This design was run with modified .lib files in place of the original ASAP7 PDK's. Gate delays, capacitances and power were changed (see the excerpt below), so these are not the results of the original ASAP7. The PDK's .lef, .gds and wire RC files are unchanged.

$ cat src/rtl/seven_seg_pkg.sv
// Shared constants for the multiplexed seven-segment scan controller.
package seven_seg_pkg;

    // Register map seen on ADR_I
    typedef enum logic [1:0] {
        ADR_DATA = 2'd0,
        ADR_DP   = 2'd1,
        ADR_CTRL = 2'd2,
        ADR_RSVD = 2'd3
    } adr_e;

    // CTRL register bit positions
    localparam int CTRL_EN        = 0;
    localparam int CTRL_LZS       = 1;
    localparam int CTRL_BLANK_LSB = 8;

    // Segment pattern for a dark digit, before output polarity is applied
    localparam logic [7:0] SEG_OFF = 8'h00;

endpackage

$ cat src/rtl/seven_seg_decoder.sv
// Combinational hex digit to gfedcba segment pattern, active-high.
module seven_seg_decoder (
    input  logic [3:0] i_hex,
    output logic [6:0] o_seg
);

    // Glyph table; b and d are lower-case so they differ from 8 and 0
    always_comb begin
        o_seg = 7'h00;
        case (i_hex)
            4'h0: o_seg = 7'h3F;
            4'h1: o_seg = 7'h06;
            4'h2: o_seg = 7'h5B;
            4'h3: o_seg = 7'h4F;
            4'h4: o_seg = 7'h66;
            4'h5: o_seg = 7'h6D;
            4'h6: o_seg = 7'h7D;
            4'h7: o_seg = 7'h07;
            4'h8: o_seg = 7'h7F;
            4'h9: o_seg = 7'h6F;
            4'hA: o_seg = 7'h77;
            4'hB: o_seg = 7'h7C;
            4'hC: o_seg = 7'h39;
            4'hD: o_seg = 7'h5E;
            4'hE: o_seg = 7'h79;
            4'hF: o_seg = 7'h71;
            default: o_seg = 7'h00;
        endcase
    end

endmodule

$ cat src/rtl/seven_seg_scan_ctrl.sv
// N-digit multiplexed seven-segment controller with a small bus register file.
module seven_seg_scan_ctrl
    import seven_seg_pkg::*;
#(
    parameter int N_DIGITS   = 4,
    parameter int SCAN_DIV   = 50000,
    parameter int ACTIVE_LOW = 1
) (
    input  logic                clk,
    input  logic                reset,
    input  logic [1:0]          ADR_I,
    input  logic [31:0]         DAT_I,
    input  logic                STB,
    input  logic                WE,
    output logic [31:0]         DAT_O,
    output logic                ACK,
    output logic [7:0]          Segment,
    output logic [N_DIGITS-1:0] AN
);

    localparam int DW    = 4 * N_DIGITS;
    localparam int IDX_W = (N_DIGITS > 1) ? $clog2(N_DIGITS) : 1;
    localparam int CNT_W = $clog2(SCAN_DIV);
    localparam bit INV   = (ACTIVE_LOW != 0);

    logic [DW-1:0]       r_data;
    logic [N_DIGITS-1:0] r_dp;
    logic                r_en;
    logic                r_lzs;
    logic [N_DIGITS-1:0] r_blank;
    logic                r_ack;
    logic [31:0]         r_dat_o;
    logic [CNT_W-1:0]    r_cnt;
    logic [IDX_W-1:0]    r_idx;
    logic [N_DIGITS-1:0] r_an;
    logic [7:0]          r_seg;

    logic                w_xfer;
    logic                w_wr;
    logic [31:0]         w_rd;
    logic [IDX_W-1:0]    w_msd;
    logic [3:0]          w_nib;
    logic                w_dp_bit;
    logic                w_blank_bit;
    logic [N_DIGITS-1:0] w_an_hot;
    logic [6:0]          w_glyph;
    logic                w_lit;
    logic [N_DIGITS-1:0] w_an_on;
    logic [7:0]          w_seg_on;
    logic                w_unused;

    // A transfer is accepted on any STB cycle not already being acknowledged
    assign w_xfer   = STB & ~r_ack;
    assign w_wr     = w_xfer & WE;
    // Only part of DAT_I is stored, depending on N_DIGITS
    assign w_unused = ^DAT_I;

    // Readback mux; unimplemented bits and the reserved address read as zero
    always_comb begin
        w_rd = '0;
        case (adr_e'(ADR_I))
            ADR_DATA: w_rd[DW-1:0] = r_data;
            ADR_DP:   w_rd[N_DIGITS-1:0] = r_dp;
            ADR_CTRL: begin
                w_rd[CTRL_EN]                       = r_en;
                w_rd[CTRL_LZS]                      = r_lzs;
                w_rd[CTRL_BLANK_LSB +: N_DIGITS]    = r_blank;
            end
            ADR_RSVD: w_rd = '0;
            default:  w_rd = '0;
        endcase
    end

    // Bus handshake, registered read data and register writes
    always_ff @(posedge clk) begin
        if (reset) begin
            r_ack   <= 1'b0;
            r_dat_o <= '0;
            r_data  <= '0;
            r_dp    <= '0;
            r_en    <= 1'b1;
            r_lzs   <= 1'b0;
            r_blank <= '0;
        end else begin
            r_ack   <= w_xfer;
            r_dat_o <= w_xfer ? w_rd : '0;
            if (w_wr) begin
                case (adr_e'(ADR_I))
                    ADR_DATA: r_data <= DAT_I[DW-1:0];
                    ADR_DP:   r_dp   <= DAT_I[N_DIGITS-1:0];
                    ADR_CTRL: begin
                        r_en    <= DAT_I[CTRL_EN];
                        r_lzs   <= DAT_I[CTRL_LZS];
                        r_blank <= DAT_I[CTRL_BLANK_LSB +: N_DIGITS];
                    end
                    default: ;
                endcase
            end
        end
    end

    // Scan timebase: each digit holds for SCAN_DIV cycles, runs even when disabled
    always_ff @(posedge clk) begin
        if (reset) begin
            r_cnt <= '0;
            r_idx <= '0;
        end else if (r_cnt == CNT_W'(SCAN_DIV - 1)) begin
            r_cnt <= '0;
            r_idx <= (r_idx == IDX_W'(N_DIGITS - 1)) ? '0 : r_idx + 1'b1;
        end else begin
            r_cnt <= r_cnt + 1'b1;
        end
    end

    // Most significant nonzero nibble; stays 0 when DATA is all zero
    always_comb begin
        w_msd = '0;
        for (int k = 0; k < N_DIGITS; k++) begin
            if (r_data[4*k +: 4] != 4'h0) w_msd = IDX_W'(k);
        end
    end

    // Select the current digit's nibble, dp and blank bits, and its anode
    always_comb begin
        w_nib       = 4'h0;
        w_dp_bit    = 1'b0;
        w_blank_bit = 1'b0;
        w_an_hot    = '0;
        for (int k = 0; k < N_DIGITS; k++) begin
            if (r_idx == IDX_W'(k)) begin
                w_nib       = r_data[4*k +: 4];
                w_dp_bit    = r_dp[k];
                w_blank_bit = r_blank[k];
                w_an_hot[k] = 1'b1;
            end
        end
    end

    seven_seg_decoder u_dec (
        .i_hex (w_nib),
        .o_seg (w_glyph)
    );

    assign w_lit    = r_en & ~w_blank_bit & ~(r_lzs & (r_idx > w_msd));
    assign w_an_on  = w_lit ? w_an_hot : '0;
    assign w_seg_on = w_lit ? {w_dp_bit, w_glyph} : SEG_OFF;

    // Output register; polarity is applied only here
    always_ff @(posedge clk) begin
        if (reset) begin
            r_an  <= {N_DIGITS{INV}};
            r_seg <= INV ? ~SEG_OFF : SEG_OFF;
        end else begin
            r_an  <= INV ? ~w_an_on  : w_an_on;
            r_seg <= INV ? ~w_seg_on : w_seg_on;
        end
    end

    assign ACK     = r_ack;
    assign DAT_O   = r_dat_o;
    assign AN      = r_an;
    assign Segment = r_seg;

endmodule

$ cat config.mk
export PLATFORM = asap7
export DESIGN_NAME = seven_seg_scan_ctrl
export DESIGN_NICKNAME = d
export VERILOG_FILES = /design/src/rtl/seven_seg_pkg.sv /design/src/rtl/seven_seg_decoder.sv /design/src/rtl/seven_seg_scan_ctrl.sv
export SDC_FILE = /design/constraint.sdc
export NUM_CORES = 1
export LEC_CHECK = 0
export BUFFER_PORTS_ARGS = -buffer_cell BUFx2_ASAP7_75t_R
export CAP_MARGIN = 40
export CORE_ASPECT_RATIO = 0.5
export CORE_UTILIZATION = 28
export CORNER = TC
export DETAILED_ROUTE_END_ITERATION = 7
export GPL_TIMING_DRIVEN = 0
export PLACE_DENSITY_LB_ADDON = 0.08
export SYNTH_ARGS = -nofsm -noshare
export SYNTH_HDL_FRONTEND = slang
export SYNTH_SLANG_ARGS = --single-unit
export TC_NLDM_LIB_FILES = /design/modified/asap7sc7p5t_AO_RVT_TT_nldm_211120.lib /design/modified/asap7sc7p5t_INVBUF_RVT_TT_nldm_220122.lib /design/modified/asap7sc7p5t_OA_RVT_TT_nldm_211120.lib /design/modified/asap7sc7p5t_SIMPLE_RVT_TT_nldm_211120.lib /design/modified/asap7sc7p5t_SEQ_RVT_TT_nldm_220123.lib
export TNS_END_PERCENT = 5
$ cat constraint.sdc
# times in ps, capacitances in fF
create_clock -name clk -period 270 [get_ports clk]
set_clock_uncertainty 20 [all_clocks]
set_input_delay 27 -clock clk [delete_from_list [all_inputs] [get_ports clk]]
set_output_delay 27 -clock clk [all_outputs]
set_load 2 [all_outputs]
$ cat asap7_excerpts/config.mk
# Some lines of asap7/config.mk
# A value set with ?= is a default, which the design's own settings replace.
export DONT_USE_CELLS          = *x1p*_ASAP7* *xp*_ASAP7*
export DONT_USE_CELLS          += SDF* ICG*
export MIN_ROUTING_LAYER       ?= M2
export MIN_CLK_ROUTING_LAYER   ?= M4
export MAX_ROUTING_LAYER       ?= M7
$ cat asap7_excerpts/tech.lef
# Some lines of asap7/lef/asap7_tech_1x_201209.lef
LAYER M2
  TYPE ROUTING ;
  DIRECTION HORIZONTAL ;
  WIDTH 0.018 ;
  PITCH 0.045 0.036 ;
END M2
LAYER M3
  TYPE ROUTING ;
  DIRECTION VERTICAL ;
  PITCH 0.036 ;
  WIDTH 0.018 ;
END M3
LAYER M4
  TYPE ROUTING ;
  DIRECTION HORIZONTAL ;
  PITCH 0.048 ;
  WIDTH 0.024 ;
END M4
LAYER M5
  TYPE ROUTING ;
  DIRECTION VERTICAL ;
  PITCH 0.048 ;
  WIDTH 0.024 ;
END M5
LAYER M6
  TYPE ROUTING ;
  DIRECTION HORIZONTAL ;
  PITCH 0.064 ;
  WIDTH 0.032 ;
END M6
LAYER M7
  TYPE ROUTING ;
  DIRECTION VERTICAL ;
  PITCH 0.064 ;
  WIDTH 0.032 ;
  TYPE ROUTING ;
  DIRECTION VERTICAL ;
END M7
# Some lines of asap7/lef/asap7sc7p5t_28_R_1x_220121a.lef
SITE asap7sc7p5t
  CLASS CORE ;
  SIZE 0.054 BY 0.270 ;
END asap7sc7p5t
$ cat asap7_excerpts/setRC.tcl
# Some lines of asap7/setRC.tcl
# kohm/um and fF/um, for estimates until the routed wires are extracted.
set_layer_rc -layer M2 -resistance 4.62311E-02 -capacitance 1.84542E-01
set_layer_rc -layer M3 -resistance 3.63251E-02 -capacitance 1.53955E-01
set_layer_rc -layer M4 -resistance 2.03083E-02 -capacitance 1.89434E-01
set_layer_rc -layer M5 -resistance 1.93005E-02 -capacitance 1.71593E-01
set_layer_rc -layer M6 -resistance 1.18619E-02 -capacitance 1.76146E-01
set_layer_rc -layer M7 -resistance 1.25311E-02 -capacitance 1.47030E-01
set_wire_rc -signal -resistance 3.23151E-02 -capacitance 1.73323E-01
set_wire_rc -clock -resistance 5.13971E-02 -capacitance 1.44549E-01
$ cat asap7_excerpts/modified/cells.lib
/* modified .lib (not the original values) */
/* An excerpt, not the whole library; the values are the modified ones that the flow read. It holds,
   for a selection of cell families, the type with the most instances after synthesis (run 1). It
   also covers part of the worst setup path after layout (run 1). Some of that path's arcs have
   their delay table, with only the index points near the path's slews and loads. Of an arc's
   conditions, only those that set its delay on the path are kept. Further tables are examples, with
   their first few index points only. Units and nominal conditions, the same in each file, are given
   once. Everything else is left out. */
/* /design/modified/asap7sc7p5t_AO_RVT_TT_nldm_211120.lib (modified) */
library (asap7sc7p5t_AO_RVT_TT_nldm_211120) {
  delay_model : table_lookup;
  capacitive_load_unit (1,ff);
  leakage_power_unit : "1pW";
  time_unit : "1ps";
  voltage_unit : "1V";
  nom_voltage : 0.7;
  lu_table_template (delay_template_7x7_x1) {
    variable_1 : input_net_transition;
    variable_2 : total_output_net_capacitance;
  }
  cell (AO221x1_ASAP7_75t_R) {
    area : 0.1458;
    leakage_power () {
      value : 74.2848;
    }
    pin (Y) {
      direction : output;
      function : "(A1 * A2) + (B1 * B2) + (C)";
      timing () {
        related_pin : "A1";
        timing_sense : positive_unate;
        timing_type : combinational;
        cell_rise (delay_template_7x7_x1) {
          index_1 ("5, 10, 20");
          index_2 ("0.72, 1.44");
          values ( \
            "21.4235, 24.6073", \
            "22.629, 25.81", \
            "25.359, 28.5474" \
          );
        }
      }
    }
    pin (A1) {
      direction : input;
      capacitance : 0.67955;
      rise_capacitance : 0.669486;
      fall_capacitance : 0.67955;
    }
    pin (A2) {
      direction : input;
      capacitance : 0.630153;
      rise_capacitance : 0.626964;
      fall_capacitance : 0.630153;
    }
    pin (B1) {
      direction : input;
      capacitance : 0.745684;
      rise_capacitance : 0.745409;
      fall_capacitance : 0.745684;
    }
    pin (B2) {
      direction : input;
      capacitance : 0.698334;
      rise_capacitance : 0.698334;
      fall_capacitance : 0.690343;
    }
    pin (C) {
      direction : input;
      capacitance : 0.693588;
      rise_capacitance : 0.684363;
      fall_capacitance : 0.693588;
    }
  }
}
/* /design/modified/asap7sc7p5t_INVBUF_RVT_TT_nldm_220122.lib (modified) */
library (asap7sc7p5t_INVBUF_RVT_TT_nldm_211120) {
  lu_table_template (delay_template_7x7_x1) {
    variable_1 : input_net_transition;
    variable_2 : total_output_net_capacitance;
  }
  cell (BUFx2_ASAP7_75t_R) {
    area : 0.0729;
    leakage_power () {
      value : 58.6632;
    }
    pin (Y) {
      direction : output;
      function : "A";
      timing () {
        related_pin : "A";
        timing_sense : positive_unate;
        timing_type : combinational;
        cell_rise (delay_template_7x7_x1) {
          index_1 ("5, 10");
          index_2 ("1.44, 2.88, 5.76");
          values ( \
            "15.0824, 18.0353, 23.3565", \
            "16.6656, 19.5565, 24.9752" \
          );
        }
      }
    }
    pin (A) {
      direction : input;
      capacitance : 0.523593;
      rise_capacitance : 0.523593;
      fall_capacitance : 0.523545;
    }
  }
  cell (INVx1_ASAP7_75t_R) {
    area : 0.04374;
    leakage_power () {
      value : 32.7416;
    }
    pin (Y) {
      direction : output;
      function : "!A";
      timing () {
        related_pin : "A";
        timing_sense : negative_unate;
        timing_type : combinational;
        cell_rise (delay_template_7x7_x1) {
          index_1 ("5, 10");
          index_2 ("0.72, 1.44, 2.88");
          values ( \
            "4.76593, 6.79046, 10.7471", \
            "6.00256, 8.01497, 11.9459" \
          );
        }
      }
    }
    pin (A) {
      direction : input;
      capacitance : 0.880298;
      rise_capacitance : 0.880298;
      fall_capacitance : 0.879899;
    }
  }
}
/* /design/modified/asap7sc7p5t_OA_RVT_TT_nldm_211120.lib (modified) */
library (asap7sc7p5t_OA_RVT_TT_nldm_211120) {
  lu_table_template (delay_template_7x7_x1) {
    variable_1 : input_net_transition;
    variable_2 : total_output_net_capacitance;
  }
  power_lut_template (power_template_7x7_x1) {
    variable_1 : input_transition_time;
    variable_2 : total_output_net_capacitance;
  }
  cell (OA211x2_ASAP7_75t_R) {
    area : 0.11664;
    leakage_power () {
      value : 85.5608;
    }
    pin (Y) {
      direction : output;
      function : "(A1 * B * C) + (A2 * B * C)";
      timing () {
        related_pin : "A1";
        timing_sense : positive_unate;
        timing_type : combinational;
        cell_rise (delay_template_7x7_x1) {
          index_1 ("5, 10");
          index_2 ("1.44, 2.88, 5.76");
          values ( \
            "20.3184, 23.5519, 28.9507", \
            "21.4066, 24.6443, 30.0366" \
          );
        }
      }
      internal_power () {
        related_pin : "C";
        when : "(!A1 * A2 * B)";
        rise_power (power_template_7x7_x1) {
          index_1 ("5, 10");
          index_2 ("1.44, 2.88");
          values ( \
            "0.133189, 0.137564", \
            "0.131794, 0.136268" \
          );
        }
      }
    }
    pin (A1) {
      direction : input;
      capacitance : 0.507616;
      rise_capacitance : 0.502448;
      fall_capacitance : 0.507616;
    }
    pin (A2) {
      direction : input;
      capacitance : 0.537584;
      rise_capacitance : 0.537317;
      fall_capacitance : 0.537584;
    }
    pin (B) {
      direction : input;
      capacitance : 0.409564;
      rise_capacitance : 0.409564;
      fall_capacitance : 0.403051;
    }
    pin (C) {
      direction : input;
      capacitance : 0.420632;
      rise_capacitance : 0.420632;
      fall_capacitance : 0.41169;
    }
  }
}
/* /design/modified/asap7sc7p5t_SIMPLE_RVT_TT_nldm_211120.lib (modified) */
library (asap7sc7p5t_SIMPLE_RVT_TT_nldm_211120) {
  lu_table_template (delay_template_7x7_x1) {
    variable_1 : input_net_transition;
    variable_2 : total_output_net_capacitance;
  }
  power_lut_template (power_template_7x7_x1) {
    variable_1 : input_transition_time;
    variable_2 : total_output_net_capacitance;
  }
  cell (AND2x2_ASAP7_75t_R) {
    area : 0.08748;
    leakage_power () {
      value : 124.322;
    }
    pin (Y) {
      direction : output;
      function : "(A * B)";
    }
    pin (A) {
      direction : input;
      capacitance : 0.478493;
      rise_capacitance : 0.478493;
      fall_capacitance : 0.465402;
    }
    pin (B) {
      direction : input;
      capacitance : 0.521059;
      rise_capacitance : 0.520765;
      fall_capacitance : 0.521059;
    }
  }
  cell (AND2x4_ASAP7_75t_R) {
    area : 0.1458;
    pin (Y) {
      direction : output;
      function : "(A * B)";
      timing () {
        related_pin : "B";
        timing_sense : positive_unate;
        timing_type : combinational;
        cell_rise (delay_template_7x7_x1) {
          index_1 ("5, 10, 20");
          index_2 ("2.88, 5.76, 11.52");
          values ( \
            "21.4769, 25.6084, 32.8266", \
            "23.2057, 27.323, 34.5466", \
            "26.8837, 30.9904, 38.2129" \
          );
        }
      }
    }
    pin (A) {
      direction : input;
      capacitance : 1.01259;
      rise_capacitance : 1.01259;
      fall_capacitance : 0.990139;
    }
    pin (B) {
      direction : input;
      capacitance : 0.976553;
      rise_capacitance : 0.975596;
      fall_capacitance : 0.976553;
    }
  }
  cell (MAJx2_ASAP7_75t_R) {
    area : 0.13122;
    leakage_power () {
      value : 100.287;
    }
    pin (Y) {
      direction : output;
      function : "(A * B) + (A * C) + (B * C)";
      timing () {
        related_pin : "A";
        timing_sense : positive_unate;
        timing_type : combinational;
        cell_rise (delay_template_7x7_x1) {
          index_1 ("5, 10");
          index_2 ("1.44, 2.88, 5.76");
          values ( \
            "13.0839, 15.4056, 19.3477", \
            "13.9745, 16.2916, 20.2335" \
          );
        }
      }
    }
    pin (A) {
      direction : input;
      capacitance : 0.806784;
      rise_capacitance : 0.806293;
      fall_capacitance : 0.806784;
    }
    pin (B) {
      direction : input;
      capacitance : 1.52241;
      rise_capacitance : 1.51034;
      fall_capacitance : 1.52241;
    }
    pin (C) {
      direction : input;
      capacitance : 1.29466;
      rise_capacitance : 1.29466;
      fall_capacitance : 1.29354;
    }
  }
  cell (NAND2x1_ASAP7_75t_R) {
    area : 0.08748;
    leakage_power () {
      value : 62.9525;
    }
    pin (Y) {
      direction : output;
      function : "(!A) + (!B)";
      timing () {
        related_pin : "A";
        timing_sense : negative_unate;
        timing_type : combinational;
        cell_rise (delay_template_7x7_x1) {
          index_1 ("5, 10, 20");
          index_2 ("0.72, 1.44");
          values ( \
            "7.57528, 9.73915", \
            "8.82752, 11.0624", \
            "11.498, 13.6908" \
          );
        }
      }
      internal_power () {
        related_pin : "B";
        rise_power (power_template_7x7_x1) {
          index_1 ("5, 10");
          index_2 ("0.72, 1.44, 2.88");
          values ( \
            "0.120215, 0.124997, 0.12887", \
            "0.115486, 0.119232, 0.123566" \
          );
        }
      }
    }
    pin (A) {
      direction : input;
      capacitance : 1.28724;
      rise_capacitance : 1.28724;
      fall_capacitance : 1.24016;
    }
    pin (B) {
      direction : input;
      capacitance : 1.28743;
      rise_capacitance : 1.2855;
      fall_capacitance : 1.28743;
    }
  }
  cell (NOR2x1_ASAP7_75t_R) {
    area : 0.08748;
    leakage_power () {
      value : 55.8027;
    }
    pin (Y) {
      direction : output;
      function : "(!A * !B)";
      timing () {
        related_pin : "A";
        timing_sense : negative_unate;
        timing_type : combinational;
        cell_rise (delay_template_7x7_x1) {
          index_1 ("5, 10, 20");
          index_2 ("0.72, 1.44, 2.88");
          values ( \
            "8.45149, 11.0064, 16.0395", \
            "9.82071, 12.3957, 17.455", \
            "11.9946, 14.86, 19.9464" \
          );
        }
      }
    }
    pin (A) {
      direction : input;
      capacitance : 1.4019;
      rise_capacitance : 1.34924;
      fall_capacitance : 1.4019;
    }
    pin (B) {
      direction : input;
      capacitance : 1.42405;
      rise_capacitance : 1.42405;
      fall_capacitance : 1.42059;
    }
  }
  cell (OR3x1_ASAP7_75t_R) {
    area : 0.08748;
    leakage_power () {
      value : 52.3568;
    }
    pin (Y) {
      direction : output;
      function : "(A) + (B) + (C)";
    }
    pin (A) {
      direction : input;
      capacitance : 0.739386;
      rise_capacitance : 0.739386;
      fall_capacitance : 0.736765;
    }
    pin (B) {
      direction : input;
      capacitance : 0.691328;
      rise_capacitance : 0.677179;
      fall_capacitance : 0.691328;
    }
    pin (C) {
      direction : input;
      capacitance : 0.691685;
      rise_capacitance : 0.676216;
      fall_capacitance : 0.691685;
    }
  }
  cell (OR3x2_ASAP7_75t_R) {
    area : 0.10206;
    pin (Y) {
      direction : output;
      function : "(A) + (B) + (C)";
      timing () {
        related_pin : "B";
        timing_sense : positive_unate;
        timing_type : combinational;
        cell_fall (delay_template_7x7_x1) {
          index_1 ("20, 40, 80");
          index_2 ("1.44, 2.88, 5.76, 11.52");
          values ( \
            "29.1011, 32.2978, 37.4038, 45.9203", \
            "32.8663, 36.031, 41.1296, 49.6039", \
            "39.0885, 42.4168, 47.6709, 56.363" \
          );
        }
      }
    }
    pin (A) {
      direction : input;
      capacitance : 0.739325;
      rise_capacitance : 0.739325;
      fall_capacitance : 0.738396;
    }
    pin (B) {
      direction : input;
      capacitance : 0.68889;
      rise_capacitance : 0.674676;
      fall_capacitance : 0.68889;
    }
    pin (C) {
      direction : input;
      capacitance : 0.725588;
      rise_capacitance : 0.711119;
      fall_capacitance : 0.725588;
    }
  }
  cell (OR5x1_ASAP7_75t_R) {
    area : 0.11664;
    pin (Y) {
      direction : output;
      function : "(A) + (B) + (C) + (D) + (E)";
      timing () {
        related_pin : "E";
        timing_sense : positive_unate;
        timing_type : combinational;
        cell_fall (delay_template_7x7_x1) {
          index_1 ("10, 20, 40");
          index_2 ("0.72, 1.44, 2.88, 5.76");
          values ( \
            "35.8282, 39.3093, 44.9194, 54.0525", \
            "37.2794, 40.7645, 46.37, 55.5017", \
            "39.767, 43.2626, 48.8602, 57.9907" \
          );
        }
      }
    }
    pin (A) {
      direction : input;
      capacitance : 0.645826;
      rise_capacitance : 0.645826;
      fall_capacitance : 0.644121;
    }
    pin (B) {
      direction : input;
      capacitance : 0.587084;
      rise_capacitance : 0.572695;
      fall_capacitance : 0.587084;
    }
    pin (C) {
      direction : input;
      capacitance : 0.585008;
      rise_capacitance : 0.570206;
      fall_capacitance : 0.585008;
    }
    pin (D) {
      direction : input;
      capacitance : 0.585795;
      rise_capacitance : 0.571301;
      fall_capacitance : 0.585795;
    }
    pin (E) {
      direction : input;
      capacitance : 0.63243;
      rise_capacitance : 0.616886;
      fall_capacitance : 0.63243;
    }
  }
  cell (OR5x2_ASAP7_75t_R) {
    area : 0.13122;
    pin (Y) {
      direction : output;
      function : "(A) + (B) + (C) + (D) + (E)";
      timing () {
        related_pin : "A";
        timing_sense : positive_unate;
        timing_type : combinational;
        cell_fall (delay_template_7x7_x1) {
          index_1 ("20, 40");
          index_2 ("2.88, 5.76, 11.52");
          values ( \
            "42.5601, 48.8173, 58.7995", \
            "46.3341, 52.5947, 62.5503" \
          );
        }
      }
    }
    pin (A) {
      direction : input;
      capacitance : 0.646381;
      rise_capacitance : 0.646381;
      fall_capacitance : 0.643701;
    }
    pin (B) {
      direction : input;
      capacitance : 0.586847;
      rise_capacitance : 0.572364;
      fall_capacitance : 0.586847;
    }
    pin (C) {
      direction : input;
      capacitance : 0.584542;
      rise_capacitance : 0.569804;
      fall_capacitance : 0.584542;
    }
    pin (D) {
      direction : input;
      capacitance : 0.58644;
      rise_capacitance : 0.570699;
      fall_capacitance : 0.58644;
    }
    pin (E) {
      direction : input;
      capacitance : 0.632741;
      rise_capacitance : 0.615879;
      fall_capacitance : 0.632741;
    }
  }
  cell (TIELOx1_ASAP7_75t_R) {
    area : 0.04374;
    leakage_power () {
      value : 0.844351;
    }
    pin (L) {
      direction : output;
      function : "0";
    }
  }
  cell (XNOR2x1_ASAP7_75t_R) {
    area : 0.17496;
    pin (Y) {
      direction : output;
      function : "(A * B) + (!A * !B)";
      timing () {
        related_pin : "B";
        timing_sense : negative_unate;
        timing_type : combinational;
        when : "!A";
        cell_rise (delay_template_7x7_x1) {
          index_1 ("10, 20, 40");
          index_2 ("0.72, 1.44, 2.88");
          values ( \
            "9.4323, 11.8312, 16.5027", \
            "11.458, 14.0209, 18.6903", \
            "14.3874, 17.4314, 22.8186" \
          );
        }
      }
    }
    pin (A) {
      direction : input;
      capacitance : 1.58034;
      rise_capacitance : 1.54581;
      fall_capacitance : 1.58034;
    }
    pin (B) {
      direction : input;
      capacitance : 1.577;
      rise_capacitance : 1.56566;
      fall_capacitance : 1.577;
    }
  }
  cell (XNOR2x2_ASAP7_75t_R) {
    area : 0.16038;
    leakage_power () {
      value : 104.076;
    }
    pin (Y) {
      direction : output;
      function : "(A * B) + (!A * !B)";
    }
    pin (A) {
      direction : input;
      capacitance : 1.01156;
      rise_capacitance : 1.00713;
      fall_capacitance : 1.01156;
    }
    pin (B) {
      direction : input;
      capacitance : 0.977962;
      rise_capacitance : 0.977962;
      fall_capacitance : 0.869201;
    }
  }
}
/* /design/modified/asap7sc7p5t_SEQ_RVT_TT_nldm_220123.lib (modified) */
library (asap7sc7p5t_SEQ_RVT_TT_nldm_220123) {
  lu_table_template (delay_template_7x7) {
    variable_1 : input_net_transition;
    variable_2 : total_output_net_capacitance;
  }
  power_lut_template (passive_power_template_7x1) {
    variable_1 : input_transition_time;
  }
  cell (DFFHQNx1_ASAP7_75t_R) {
    area : 0.2916;
    leakage_power () {
      value : 204.466;
    }
    pin (QN) {
      direction : output;
      function : "IQN";
    }
    pin (CLK) {
      direction : input;
      capacitance : 0.536452;
      rise_capacitance : 0.536148;
      fall_capacitance : 0.536452;
      internal_power () {
        when : "(!D * !QN)";
        fall_power (passive_power_template_7x1) {
          index_1 ("5, 10, 20");
          values ( \
            "0.470546, 0.467732, 0.462895" \
          );
        }
      }
    }
    pin (D) {
      direction : input;
      capacitance : 0.631469;
      rise_capacitance : 0.631469;
      fall_capacitance : 0.627948;
    }
    ff (IQN,IQNN) {
      clocked_on : "CLK";
      next_state : "!D";
    }
  }
  cell (DFFHQNx2_ASAP7_75t_R) {
    area : 0.30618;
    pin (QN) {
      direction : output;
      function : "IQN";
      timing () {
        related_pin : "CLK";
        timing_sense : non_unate;
        timing_type : rising_edge;
        cell_fall (delay_template_7x7) {
          index_1 ("10, 20, 40");
          index_2 ("5.76, 11.52");
          values ( \
            "63.7587, 75.5654", \
            "66.6027, 78.4102", \
            "71.4725, 83.2825" \
          );
        }
      }
    }
    pin (CLK) {
      direction : input;
      capacitance : 0.536591;
      rise_capacitance : 0.536591;
      fall_capacitance : 0.536203;
    }
    pin (D) {
      direction : input;
      capacitance : 0.631703;
      rise_capacitance : 0.631703;
      fall_capacitance : 0.628138;
    }
    ff (IQN,IQNN) {
      clocked_on : "CLK";
      next_state : "!D";
    }
  }
}
(results with the modified .lib)
---- The excerpt's cells in the synthesized netlist (run 1) ----
instances and area
  cell type                      number  total area (µm²)
  DFFHQNx1                       73      21.287
  NAND2x1                        57      4.986
  INVx1                          46      2.012
  OA211x2                        42      4.899
  BUFx2                          30      2.187
  AND2x2                         20      1.750
  NOR2x1                         15      1.312
  OR3x1                          10      0.875
  AO221x1                        7       1.021
  AND2x4                         3       0.437
  OR5x1                          3       0.350
  XNOR2x2                        2       0.321
  XNOR2x1                        1       0.175
  MAJx2                          1       0.131
  OR5x2                          1       0.131
  OR3x2                          1       0.102
  TIELOx1                        1       0.044
  types not in the excerpt (22)  79      9.769
  total                          392     51.788

---- Slew, load and delay along the final worst setup path (run 1) ----
With extracted wires. A load is pins plus wire; the timer also models wire resistance, so a delay can differ from the table's value at that load.
start of the path
  kind .................................... reg-to-reg
  launch clock arrival .................... 54.3 ps
arc by arc
  cell type  arc        edge in and out  input wire delay (ps)  slew at the input (ps)  fanout  output load (fF)  arc delay (ps)  arrival at the output (ps)
  DFFHQNx2   CLK -> QN  rise -> fall     0.0                    20.0                    6       6.13              67.0            121.3
  OR5x2      A -> Y     fall -> fall     0.9                    37.0                    6       5.71              51.1            173.4
  OR3x2      B -> Y     fall -> fall     1.0                    29.0                    6       5.42              38.1            212.5
  OR5x1      E -> Y     fall -> fall     0.6                    22.8                    2       2.45              45.0            258.0
  XNOR2x1    B -> Y     fall -> rise     0.1                    22.6                    1       1.02              12.9            271.0
  AND2x4     B -> Y     rise -> rise     0.1                    15.1                    1       0.72              22.0            293.1
end of the path
  data arrival time ....................... 293.1 ps
  required time ........................... 297.3 ps
  path slack .............................. 4.2 ps

(results with the modified .lib)
==> results of run 1 <==
[registers in the layout, indices dropped and copies added, names as in the netlist]
| name | flops |
|---|---|
| r_cnt | 16 |
| r_lzs | 1 |
| ACK | 1 |
| r_en | 1 |
| r_data | 16 |
| r_blank | 4 |
| Segment | 8 |
| r_dp | 4 |
| AN | 4 |
| DAT_O | 16 |
| r_idx | 2 |
[how the worst max path moves through the flow]
stage,startpoint,to,slack (ps),depth (start not counted)
after floorplan,r_cnt[0]$_SDFF_PP0_,r_cnt[14]$_SDFF_PP0_,13,5
after global placement,r_cnt[0]$_SDFF_PP0_,r_cnt[15]$_SDFF_PP0_,0.7,6
after detailed placement,r_cnt[0]$_SDFF_PP0_,r_cnt[15]$_SDFF_PP0_,0.5,6
after CTS,r_cnt[5]$_SDFF_PP0_,r_cnt[15]$_SDFF_PP0_,0.3,5
after global routing,r_cnt[0]$_SDFF_PP0_,r_cnt[15]$_SDFF_PP0_,-1,5
final,r_cnt[0]$_SDFF_PP0_,r_cnt[15]$_SDFF_PP0_,4,5
[cell families after synthesis]
kind of cell	after synthesis	synth area share [%]
AOI/OAI and AO/OA	78	19.8
xor gates and xnor gates	4	1.27
adders and majority gates	1	0.253
buffers and inverters	91	11.9
DFF	73	41.1
other	1	0.0845
and+or+nand+nor	144	25.6
[routing by layer]
metal / part of all wire, % / GRT usage, % / up-vias
M1: - / - / 1516
M2: 47 / 12.9 / 1933
M3: 44 / 10.2 / 137
M4: 5.2 / 2.42 / 58
M5: 4.1 / 1.64 / 0
M6: 0 / 0 / 0
M7: 0 / 0 / -
[cells in the mapped netlist (all sizes together)]
cell type | count | area [um2]
AOI21 | 2 | 0.233
TIELO | 1 | 0.0437
OR4 | 7 | 0.714
AO21 | 6 | 0.525
AND5 | 1 | 0.117
MAJ | 1 | 0.131
NAND2 | 57 | 4.99
AO221 | 7 | 1.02
OA22 | 1 | 0.146
OA211 | 42 | 4.90
OR3 | 11 | 0.977
INV | 48 | 2.13
OA21 | 1 | 0.102
OAI22 | 2 | 0.292
AOI211 | 6 | 1.05
AO22 | 2 | 0.262
XOR2 | 1 | 0.160
AO211 | 6 | 1.40
XNOR2 | 3 | 0.496
OAI21 | 3 | 0.350
AND2 | 23 | 2.19
AND4 | 5 | 0.525
DFFHQN | 73 | 21.3
AND3 | 15 | 1.41
NOR2 | 15 | 1.31
BUF | 43 | 4.02
OR2 | 6 | 0.525
OR5 | 4 | 0.481
[worst max-delay path: stages, from the launching register on]
cell,delay [ps]
DFFHQNx2,67
OR5x2,51
OR3x2,38
OR5x1,45
XNOR2x1,13
AND2x4,22
[layout make-up]
type | instances | area (um2) | share of cell area, %
tie | 16 | 0.700 | 1.12
clock inverter | 1 | 0.0583 | 0.0933
timing repair buffer | 90 | 6.60 | 10.6
clock buffer | 12 | 1.24 | 1.98
inverter | 48 | 2.13 | 3.41
multi-input combinational | 227 | 24.4 | 39.0
buffer | 43 | 4.02 | 6.44
sequential | 73 | 21.3 | 34.1
tap | 70 | 2.04 | 3.27
[power groups by stage]
stage	logic [mW]	clock network [mW]	registers, mW
after floorplan	0.0510	0	0.288
after global placement	0.0661	0	0.289
after detailed placement	0.0659	0	0.289
after CTS	0.0742	0.188	0.279
after global routing	0.0792	0.198	0.279
final	0.0746	0.181	0.278
[per-stage QoR]
stage	hold WS (ps)	util [%]	worst slack (ps)	std cells
floorplan	21.2	-	13.5	407
global placement	35.6	32.0	0.705	525
detailed placement	35.7	32.0	0.543	525
CTS	0.848	34.3	0.270	577
global route	0.100	34.5	-1.13	580
finish	3.60	34.5	4.18	580
[timing repair]
| item | in CTS | in global routing |
|---|---|---|
| hold buffers | 39 | 0 |
| endpoints found under the setup margin | 11 | 17 |
| resized for setup | 2 | 2 |
| hold endpoints to repair | 33 | 0 |
| setup buffers | 0 | 3 |
| pin swaps | 1 | 1 |
==> results.ini, run 1 <==
[yosys]
synth-seq-cells = 73
yosys_warnings = 1
synth_area_um2 = 51.8
synth.distinct_cells = 39
ys_seq_area_share_pct = 41.1
synthCells = 392
syn_avg_cell_area_um2 = 0.132

[placed_design]
portBuffers = 48
place_congestion = 0.520
post-dp-hpwl_um = 815
postPlaceCellArea_um2 = 58.0

[power]
combinationalPowerShare_pct = 14.0
powerDensity_mw_per_mm2 = 8540
internal_power_mw = 0.372
total_power_mw = 0.534
ir_drop_mv = 2.19
switching_share_pct = 30.3
p_switching_mw = 0.162
clockPowerShare_pct = 33.9
cellLeakagePower_nw = 39.5
seqPwrFrac_pct = 52.2

[finish]
area_growth_syn_to_layout_pct = 20.7
layout_commonest_cell = BUFx2
mostFrequentLayoutCells = 117 x BUFx2, 70 x DFFHQNx1, 57 x NAND2x1
design_area_um2 = 62.5
final_nets = 546
diodes = 0
drive_gt1_share_pct = 48.0
num-fill-cells = 888

[clock_network]
clk_latency_ps = 56
clk_path_buf_depth = 2
clk_pin_slew_worst_paths_ps = 22
clock-root-buffer = BUFx4
clock-sinks = 73
numCtsBuffers = 9
cts_tree = built
htree_num_levels = 3

[sta]
post-route-period-util_pct = 98.5
setup_tns_ps = 0
slew_headroom_pct = 70.1
hold_viol_final = 0
setup_violations = 0
slew_violations = 0
tightest_slew_ps = 95.8
max_clock_freq_mhz = 3760
rsz0062_at_grt = yes
finalCriticalPeriod_ps = 266

[job]
maxCapViolations = 0

[run_status]
status = completed

[global_routing]
grt_overflow = 0
grt_pass1_vias = 3487
grt_use_total_pct = 5.54
grt_max_degree = 11
grt_pass1_wl_mm = 1.70

[hold_path]
hold_end = r_data[12]$_SDFFE_PP0P_
worstHoldPathType = in -> reg
min_from = DAT_I[12]
whs_path_depth = 4

[worst_setup_path]
startpoint_type = register
reg2reg_from = r_cnt[0]$_SDFF_PP0_
critPathRequiredTime_ps = 297
r2r_end = r_cnt[15]$_SDFF_PP0_
reg2reg_depth = 5
endpoint_kind = register
cp.arrival_ps = 293
worst-setup-path-type = reg -> reg
rrSetupSlack_ps = 4
crit_fanout = 6

[die]
die_w_um = 21.2
rows = 35
floorplan.initialDensity_pct = 28.6
core_area_um2 = 181
io_pins = 83
dieArea_um2 = 247
die_y_um = 11.6

[routing]
dr.first_iter.drc_count = 69
routedWlPerCell_um = 1.87
wl_m4_um = 56
firstDrtPassIters = 3
routed_wl_mm = 1.09
ant_nets = 0
post-route-drc-count = 0
viasPerCell = 6.28
vias = 3644
wl_m2_um = 509
m3_length_um = 476

No activity file was read; power rests on OpenSTA's default activity.
==> run 2: changes to the inputs <==
--- a/config.mk
+++ b/config.mk
@@ -5,7 +5,7 @@
 export SDC_FILE = /design/constraint.sdc
 export NUM_CORES = 1
 export LEC_CHECK = 0
-export BUFFER_PORTS_ARGS = -buffer_cell BUFx2_ASAP7_75t_R
+export BUFFER_PORTS_ARGS = -buffer_cell BUFx3_ASAP7_75t_R
 export CAP_MARGIN = 40
 export CORE_ASPECT_RATIO = 0.5
 export CORE_UTILIZATION = 28
@@ -13,6 +13,7 @@
 export DETAILED_ROUTE_END_ITERATION = 7
 export GPL_TIMING_DRIVEN = 0
 export PLACE_DENSITY_LB_ADDON = 0.08
+export SLEW_MARGIN = 20
 export SYNTH_ARGS = -nofsm -noshare
 export SYNTH_HDL_FRONTEND = slang
 export SYNTH_SLANG_ARGS = --single-unit
==> constraint.sdc (replaced) <==
# times in ps, capacitances in fF
create_clock -name clk -period 270 [get_ports clk]
set_clock_uncertainty 20 [all_clocks]
set_input_delay 40.5 -clock clk [delete_from_list [all_inputs] [get_ports clk]]
set_output_delay 40.5 -clock clk [all_outputs]
set_load 2 [all_outputs]
(results with the modified .lib)
==> run 2 against run 1 <==
  * Worst hold slack gained 2.3 ps
  * Combinational power grew 3.2%
  * Worst setup slack is essentially flat
  * Die area is the same
  * Register-to-register slack is essentially flat
  * Total power grew 7.7%
  * Sequential share of layout area shrank 0.54 points
  * Largest power group unchanged
  * Highest routed layer unchanged
==> results.ini, run 2 (synthesis results as in run 1) <==
[worst_setup_path]
cp.depth = 6
crit_path_max_incr_delay_ps = 60
crit_path_start = r_data[5]$_SDFFE_PP0P_
startpoint_type = register
worst-setup-path-type = reg -> reg
slowest_stage = DFFHQNx1
r2r_end = Segment[4]$_SDFF_PP1_
critPathRequiredTime_ps = 302
cp.arrival_ps = 297
crit_path_end = Segment[4]$_SDFF_PP1_
endpoint_kind = register
crit_fanout = 10
worstPathCellList = AND4x1 > AO21x1 > OA211x2 > OR5x1 > BUFx6f > AO221x1
reg2reg_from = r_data[5]$_SDFFE_PP0P_
crit_family = simple AND/OR/NAND/NOR gates
worstPathBufferInverterCount = 1
rrSetupSlack_ps = 4
reg2reg_depth = 6

[finish]
final_nets = 542
seqCellArea_um2 = 21.3
area_growth_syn_to_layout_pct = 22.5
num-fill-cells = 893
layout_commonest_cell = DFFHQNx1
drive_gt1_share_pct = 47.7
mostFrequentLayoutCells = 71 x DFFHQNx1, 64 x BUFx2, 57 x NAND2x1
final_cells = 579
design_area_um2 = 63.5
multiInputGateArea_um2 = 24.4
diodes = 0

[power]
powerDensity_mw_per_mm2 = 9060
cellLeakagePower_nw = 40.7
ir_drop_mv = 2.89
total_power_mw = 0.575

[routing]
ant_nets = 0
viasPerCell = 6.18
vias = 3577
firstDrtPassIters = 5
routed_wl_mm = 1.08
routedWlPerCell_um = 1.86
post-route-drc-count = 0
dr.first_iter.drc_count = 74

[global_routing]
grt_max_degree = 12
grtUsagem2_pct = 12.6
grt_pass1_wl_mm = 1.67
grt_pass1_vias = 3378
gr-usage-m4_pct = 2.55
busiest_layer = M2
grt_overflow = 0
m3_usage_pct = 9.86
grt_use_total_pct = 5.42

[sta]
post-route-period-util_pct = 98.4
hold_viol_final = 0
tightest_slew_ps = 95.1
rsz0062_at_grt = yes
slew_violations = 0
max_clock_freq_mhz = 3760
finalCriticalPeriod_ps = 266
fin_ws_ps = 4.23
slew_headroom_pct = 70.3
setup_violations = 0
whs_ps = 5.88

[clock_network]
clock-root-buffer = BUFx4
clk_pin_slew_worst_paths_ps = 22
htree_num_levels = 3
clk_path_buf_depth = 2
numCtsBuffers = 9
clk_latency_ps = 57
clock-sinks = 73
cts_tree = built

[die]
rows = 35
dieArea_um2 = 247
die_y_um = 11.6
floorplan.initialDensity_pct = 28.6
core_area_um2 = 181
io_pins = 83
die_w_um = 21.2

[placed_design]
postPlaceCellArea_um2 = 58.7
post-dp-hpwl_um = 813
dp.cells = 525
portBuffers = 48
place_congestion = 0.519
place_ws_ps = 0.518

[hold_path]
worstHoldPathType = in -> reg

[job]
maxCapViolations = 0

[run_status]
status = completed

-- run 2: changes by cell type in the layout (fill, tap and decap cells not counted) --
cell | previous run | this run
DFFHQNx1 | 70 | 71
BUFx4f | 3 | 5
BUFx2 | 117 | 64
BUFx16f | 0 | 1
BUFx3 | 7 | 56
DFFHQNx2 | 3 | 2
-- run 2: worst min-delay path by stage --
stage / start / depth (start not counted) / endpoint
after detailed placement: r_data[6]$_SDFFE_PP0P_ / 1 / DAT_O[6]$_SDFF_PP0_
after CTS: DAT_I[3] / 3 / r_data[3]$_SDFFE_PP0P_
final: ADR_I[1] / 2 / DAT_O[9]$_SDFF_PP0_
after global placement: r_data[6]$_SDFFE_PP0P_ / 1 / DAT_O[6]$_SDFF_PP0_
after floorplan: DAT_I[8] / 1 / r_blank[0]$_SDFFE_PP0P_
after global routing: ADR_I[1] / 2 / DAT_O[9]$_SDFF_PP0_
-- run 2: timing repair --
action	CTS	global route
hold endpoints to repair	27	19
endpoints found under the setup margin	9	11
resized for setup	1	2
hold buffers	23	11
setup buffers	1	3
-- run 2: metal layers --
| metal | up-vias | routed length [um] | part of all wire (%) |
|---|---|---|---|
| M1 | 1512 | - | - |
| M3 | 141 | 473 | 44 |
| M7 | - | 0 | 0 |
| M4 | 52 | 62 | 5.8 |
| M2 | 1872 | 498 | 46 |
| M6 | 0 | 0 | 0 |
| M5 | 0 | 42 | 3.9 |
-- run 2: power breakdown --
group	switching [mW]	internal, mW
Clock	0.121	0.0990
Sequential	0.00762	0.270
Combinational	0.0409	0.0360
Total	0.169	0.405
-- run 2: area by class of cell --
class,instances,share of cell area [%]
Clock inverter,1,0.0919
Clock buffer,15,2.83
Timing Repair Buffer,86,11.1
Sequential cell,73,33.6
Tap cell,70,3.22
Inverter,48,3.35
Multi-Input combinational cell,227,38.4
Buffer,43,6.34
Tie cell,16,1.10
-- run 2: worst reg2reg max path: stages, from the launching register on --
cell	delay, ps
DFFHQNx1	60
AND4x1	31
AO21x1	18
OA211x2	29
OR5x1	49
BUFx6f	26
AO221x1	29
-- run 2: through the flow --
stage	setup TNS [ps]	utilization (%)
floorplan	0	-
global placement	0	32.4
detailed placement	0	32.4
CTS	0	34.4
global route	-0.358	35.0
finish	0	35.0
==> run 3: changes to the inputs <==
--- a/config.mk
+++ b/config.mk
@@ -12,7 +12,7 @@
 export CORNER = TC
 export DETAILED_ROUTE_END_ITERATION = 7
 export GPL_TIMING_DRIVEN = 0
-export PLACE_DENSITY_LB_ADDON = 0.08
+export PLACE_DENSITY = 0.54
 export SLEW_MARGIN = 20
 export SYNTH_ARGS = -nofsm -noshare
 export SYNTH_HDL_FRONTEND = slang
==> constraint.sdc (replaced) <==
# times in ps, capacitances in fF
create_clock -name clk -period 230 [get_ports clk]
set_clock_uncertainty 20 [all_clocks]
set_input_delay 34.5 -clock clk [delete_from_list [all_inputs] [get_ports clk]]
set_output_delay 34.5 -clock clk [all_outputs]
set_load 2 [all_outputs]
(results with the modified .lib)
==> run 3 against run 2 <==
  * The run now ends with negative setup slack unresolved
  * Core utilization is 2.1 points higher
  * Critical endpoint is now r_cnt[14]$_SDFF_PP0_
  * Fmax is 6.7% higher
  * Die area stayed put
  * Combinational power is 26% higher
  * Sequential share of layout area is 1.9 points lower
  * Clock power is 29% higher
  * Final cell count is 6.0% higher
  * First-iteration DRC count is 80% higher
  * Worst hold slack worse by 3.6 ps
  * Sequential cell count stayed put
  * Global-route usage is 0.18 points lower
==> results.ini, run 3 (synthesis results as in run 1) <==
[power]
clockPowerShare_pct = 40.1
total_power_mw = 0.705
cellLeakagePower_nw = 44.6
seqPwrFrac_pct = 46.1
powerDensity_mw_per_mm2 = 10500
ir_drop_mv = 3.02
combinationalPowerShare_pct = 13.8
switching_share_pct = 31.2
internal_power_mw = 0.485
p_switching_mw = 0.220

[worst_setup_path]
worst-setup-path-type = reg -> reg
cp.arrival_ps = 275
reg2reg_from = r_cnt[4]$_SDFF_PP0_
reg2reg_depth = 5
startpoint_type = register
endpoint_kind = register
critPathRequiredTime_ps = 256
crit_path_max_incr_delay_ps = 56
crit_family = simple AND/OR/NAND/NOR gates
cp.depth = 5
slowest_stage = DFFHQNx1
crit_fanout = 6
crit_path_start = r_cnt[4]$_SDFF_PP0_
worstPathCellList = OR5x2 > OR3x2 > OR4x1 > NAND2x1 > AND3x2
worstPathBufferInverterCount = 0

[routing]
viasPerCell = 6.08
firstDrtPassIters = 4
wl_m4_um = 59
post-route-drc-count = 0
vias = 3736
m3_length_um = 469
ant_nets = 0
routed_wl_mm = 1.05
dr.first_iter.drc_count = 133
routedWlPerCell_um = 1.71
wl_m2_um = 473

[placed_design]
portBuffers = 48
post-dp-hpwl_um = 767
place_congestion = 0.553
place_ws_ps = -36.5

[sta]
rsz0062_at_grt = yes
fin_ws_ps = -19.0
setup_tns_ps = -318
hold_viol_final = 0
post-route-period-util_pct = 108
whs_ps = 2.27
slew_violations = 0
finalCriticalPeriod_ps = 249
max_clock_freq_mhz = 4020
slew_headroom_pct = 81.9
tightest_slew_ps = 58.1
setup_violations = 24

[hold_path]
worstHoldPathType = in -> reg
min_from = reset
whs_path_depth = 3

[finish]
seqCellArea_um2 = 21.3
layout_commonest_cell = BUFx3
final_nets = 577
drive_gt1_share_pct = 51.5
multiInputGateArea_um2 = 24.6
mostFrequentLayoutCells = 85 x BUFx3, 71 x DFFHQNx1, 65 x BUFx2
num-fill-cells = 894
area_growth_syn_to_layout_pct = 29.8
diodes = 0

[global_routing]
grt_use_total_pct = 5.25
grt_overflow = 0
grt_pass1_wl_mm = 1.66
grt_max_degree = 14
grt_pass1_vias = 3605

[die]
io_pins = 83
floorplan.initialDensity_pct = 28.6
dieArea_um2 = 247
die_y_um = 11.6
core_area_um2 = 181
rows = 35
die_w_um = 21.2

[clock_network]
clk_path_buf_depth = 2
numCtsBuffers = 9
clk_pin_slew_worst_paths_ps = 24
clk_latency_ps = 57
clock-root-buffer = BUFx4
cts_tree = built
clock-sinks = 73
htree_num_levels = 3

[job]
maxCapViolations = 0

[run_status]
violations = negative setup slack
status = finished, violations left

==> run 3: metrics by stage <==
step,instances,utilization [%],area [um2]
after global placement,525,32.4,58.7
after CTS,602,36.4,66.0
final,614,37.1,67.2
after floorplan,407,-,52.4
after global routing,614,37.1,67.2
after detailed placement,525,32.4,58.7
==> run 3: repair_timing <==
action,4_1_cts,5_1_grt
resized for setup,12,6
cloned,2,0
pin swaps,18,15
hold endpoints to repair,32,0
hold buffers,36,0
setup buffers,23,12
endpoints found under the setup margin,36,32
==> run 3: final cells by class <==
| cell class | count | area share [%] |
|---|---|---|
| well taps | 70 | 3.04 |
| inverters | 48 | 3.21 |
| clock buffers | 12 | 2.47 |
| tie cells | 16 | 1.04 |
| multi-input cells | 227 | 36.6 |
| clock inverters | 4 | 0.499 |
| plain buffers | 43 | 6.22 |
| repair buffers | 121 | 15.2 |
| flip-flops and latches | 73 | 31.7 |
==> run 3: path summary, 6_finish.rpt <==
kind	slack, ps	to
worst max-delay path	-19	r_cnt[14]$_SDFF_PP0_
worst min-delay path	2	ACK$_SDFF_PP0_
worst max register to register	-19	r_cnt[14]$_SDFF_PP0_
worst min register to register	39	DAT_O[14]$_SDFF_PP0_
==> run 3: per-layer routing <==
layer	track usage [%]	vias to the layer above	part of all wire [%]
M1	-	1581	-
M5	1.89	2	4.1
M4	1.75	56	5.6
M2	12.4	1951	45
M3	9.68	146	45
M6	0	0	0
M7	0	-	0
==> run 3: power groups by stage <==
stage / logic [mW] / registers, mW / clock network, mW
5_1_grt: 0.103 / 0.325 / 0.301
3_3_place_gp: 0.0797 / 0.340 / 0
4_1_cts: 0.0951 / 0.325 / 0.288
3_5_place_dp: 0.0800 / 0.340 / 0
6_report: 0.0970 / 0.325 / 0.283
2_1_floorplan: 0.0599 / 0.338 / 0
==> run 3: worst register-to-register path: cells and delay by family (launching register included) <==
family | cells | stage delay, ps
simple gates | 5 | 163
flops | 1 | 56
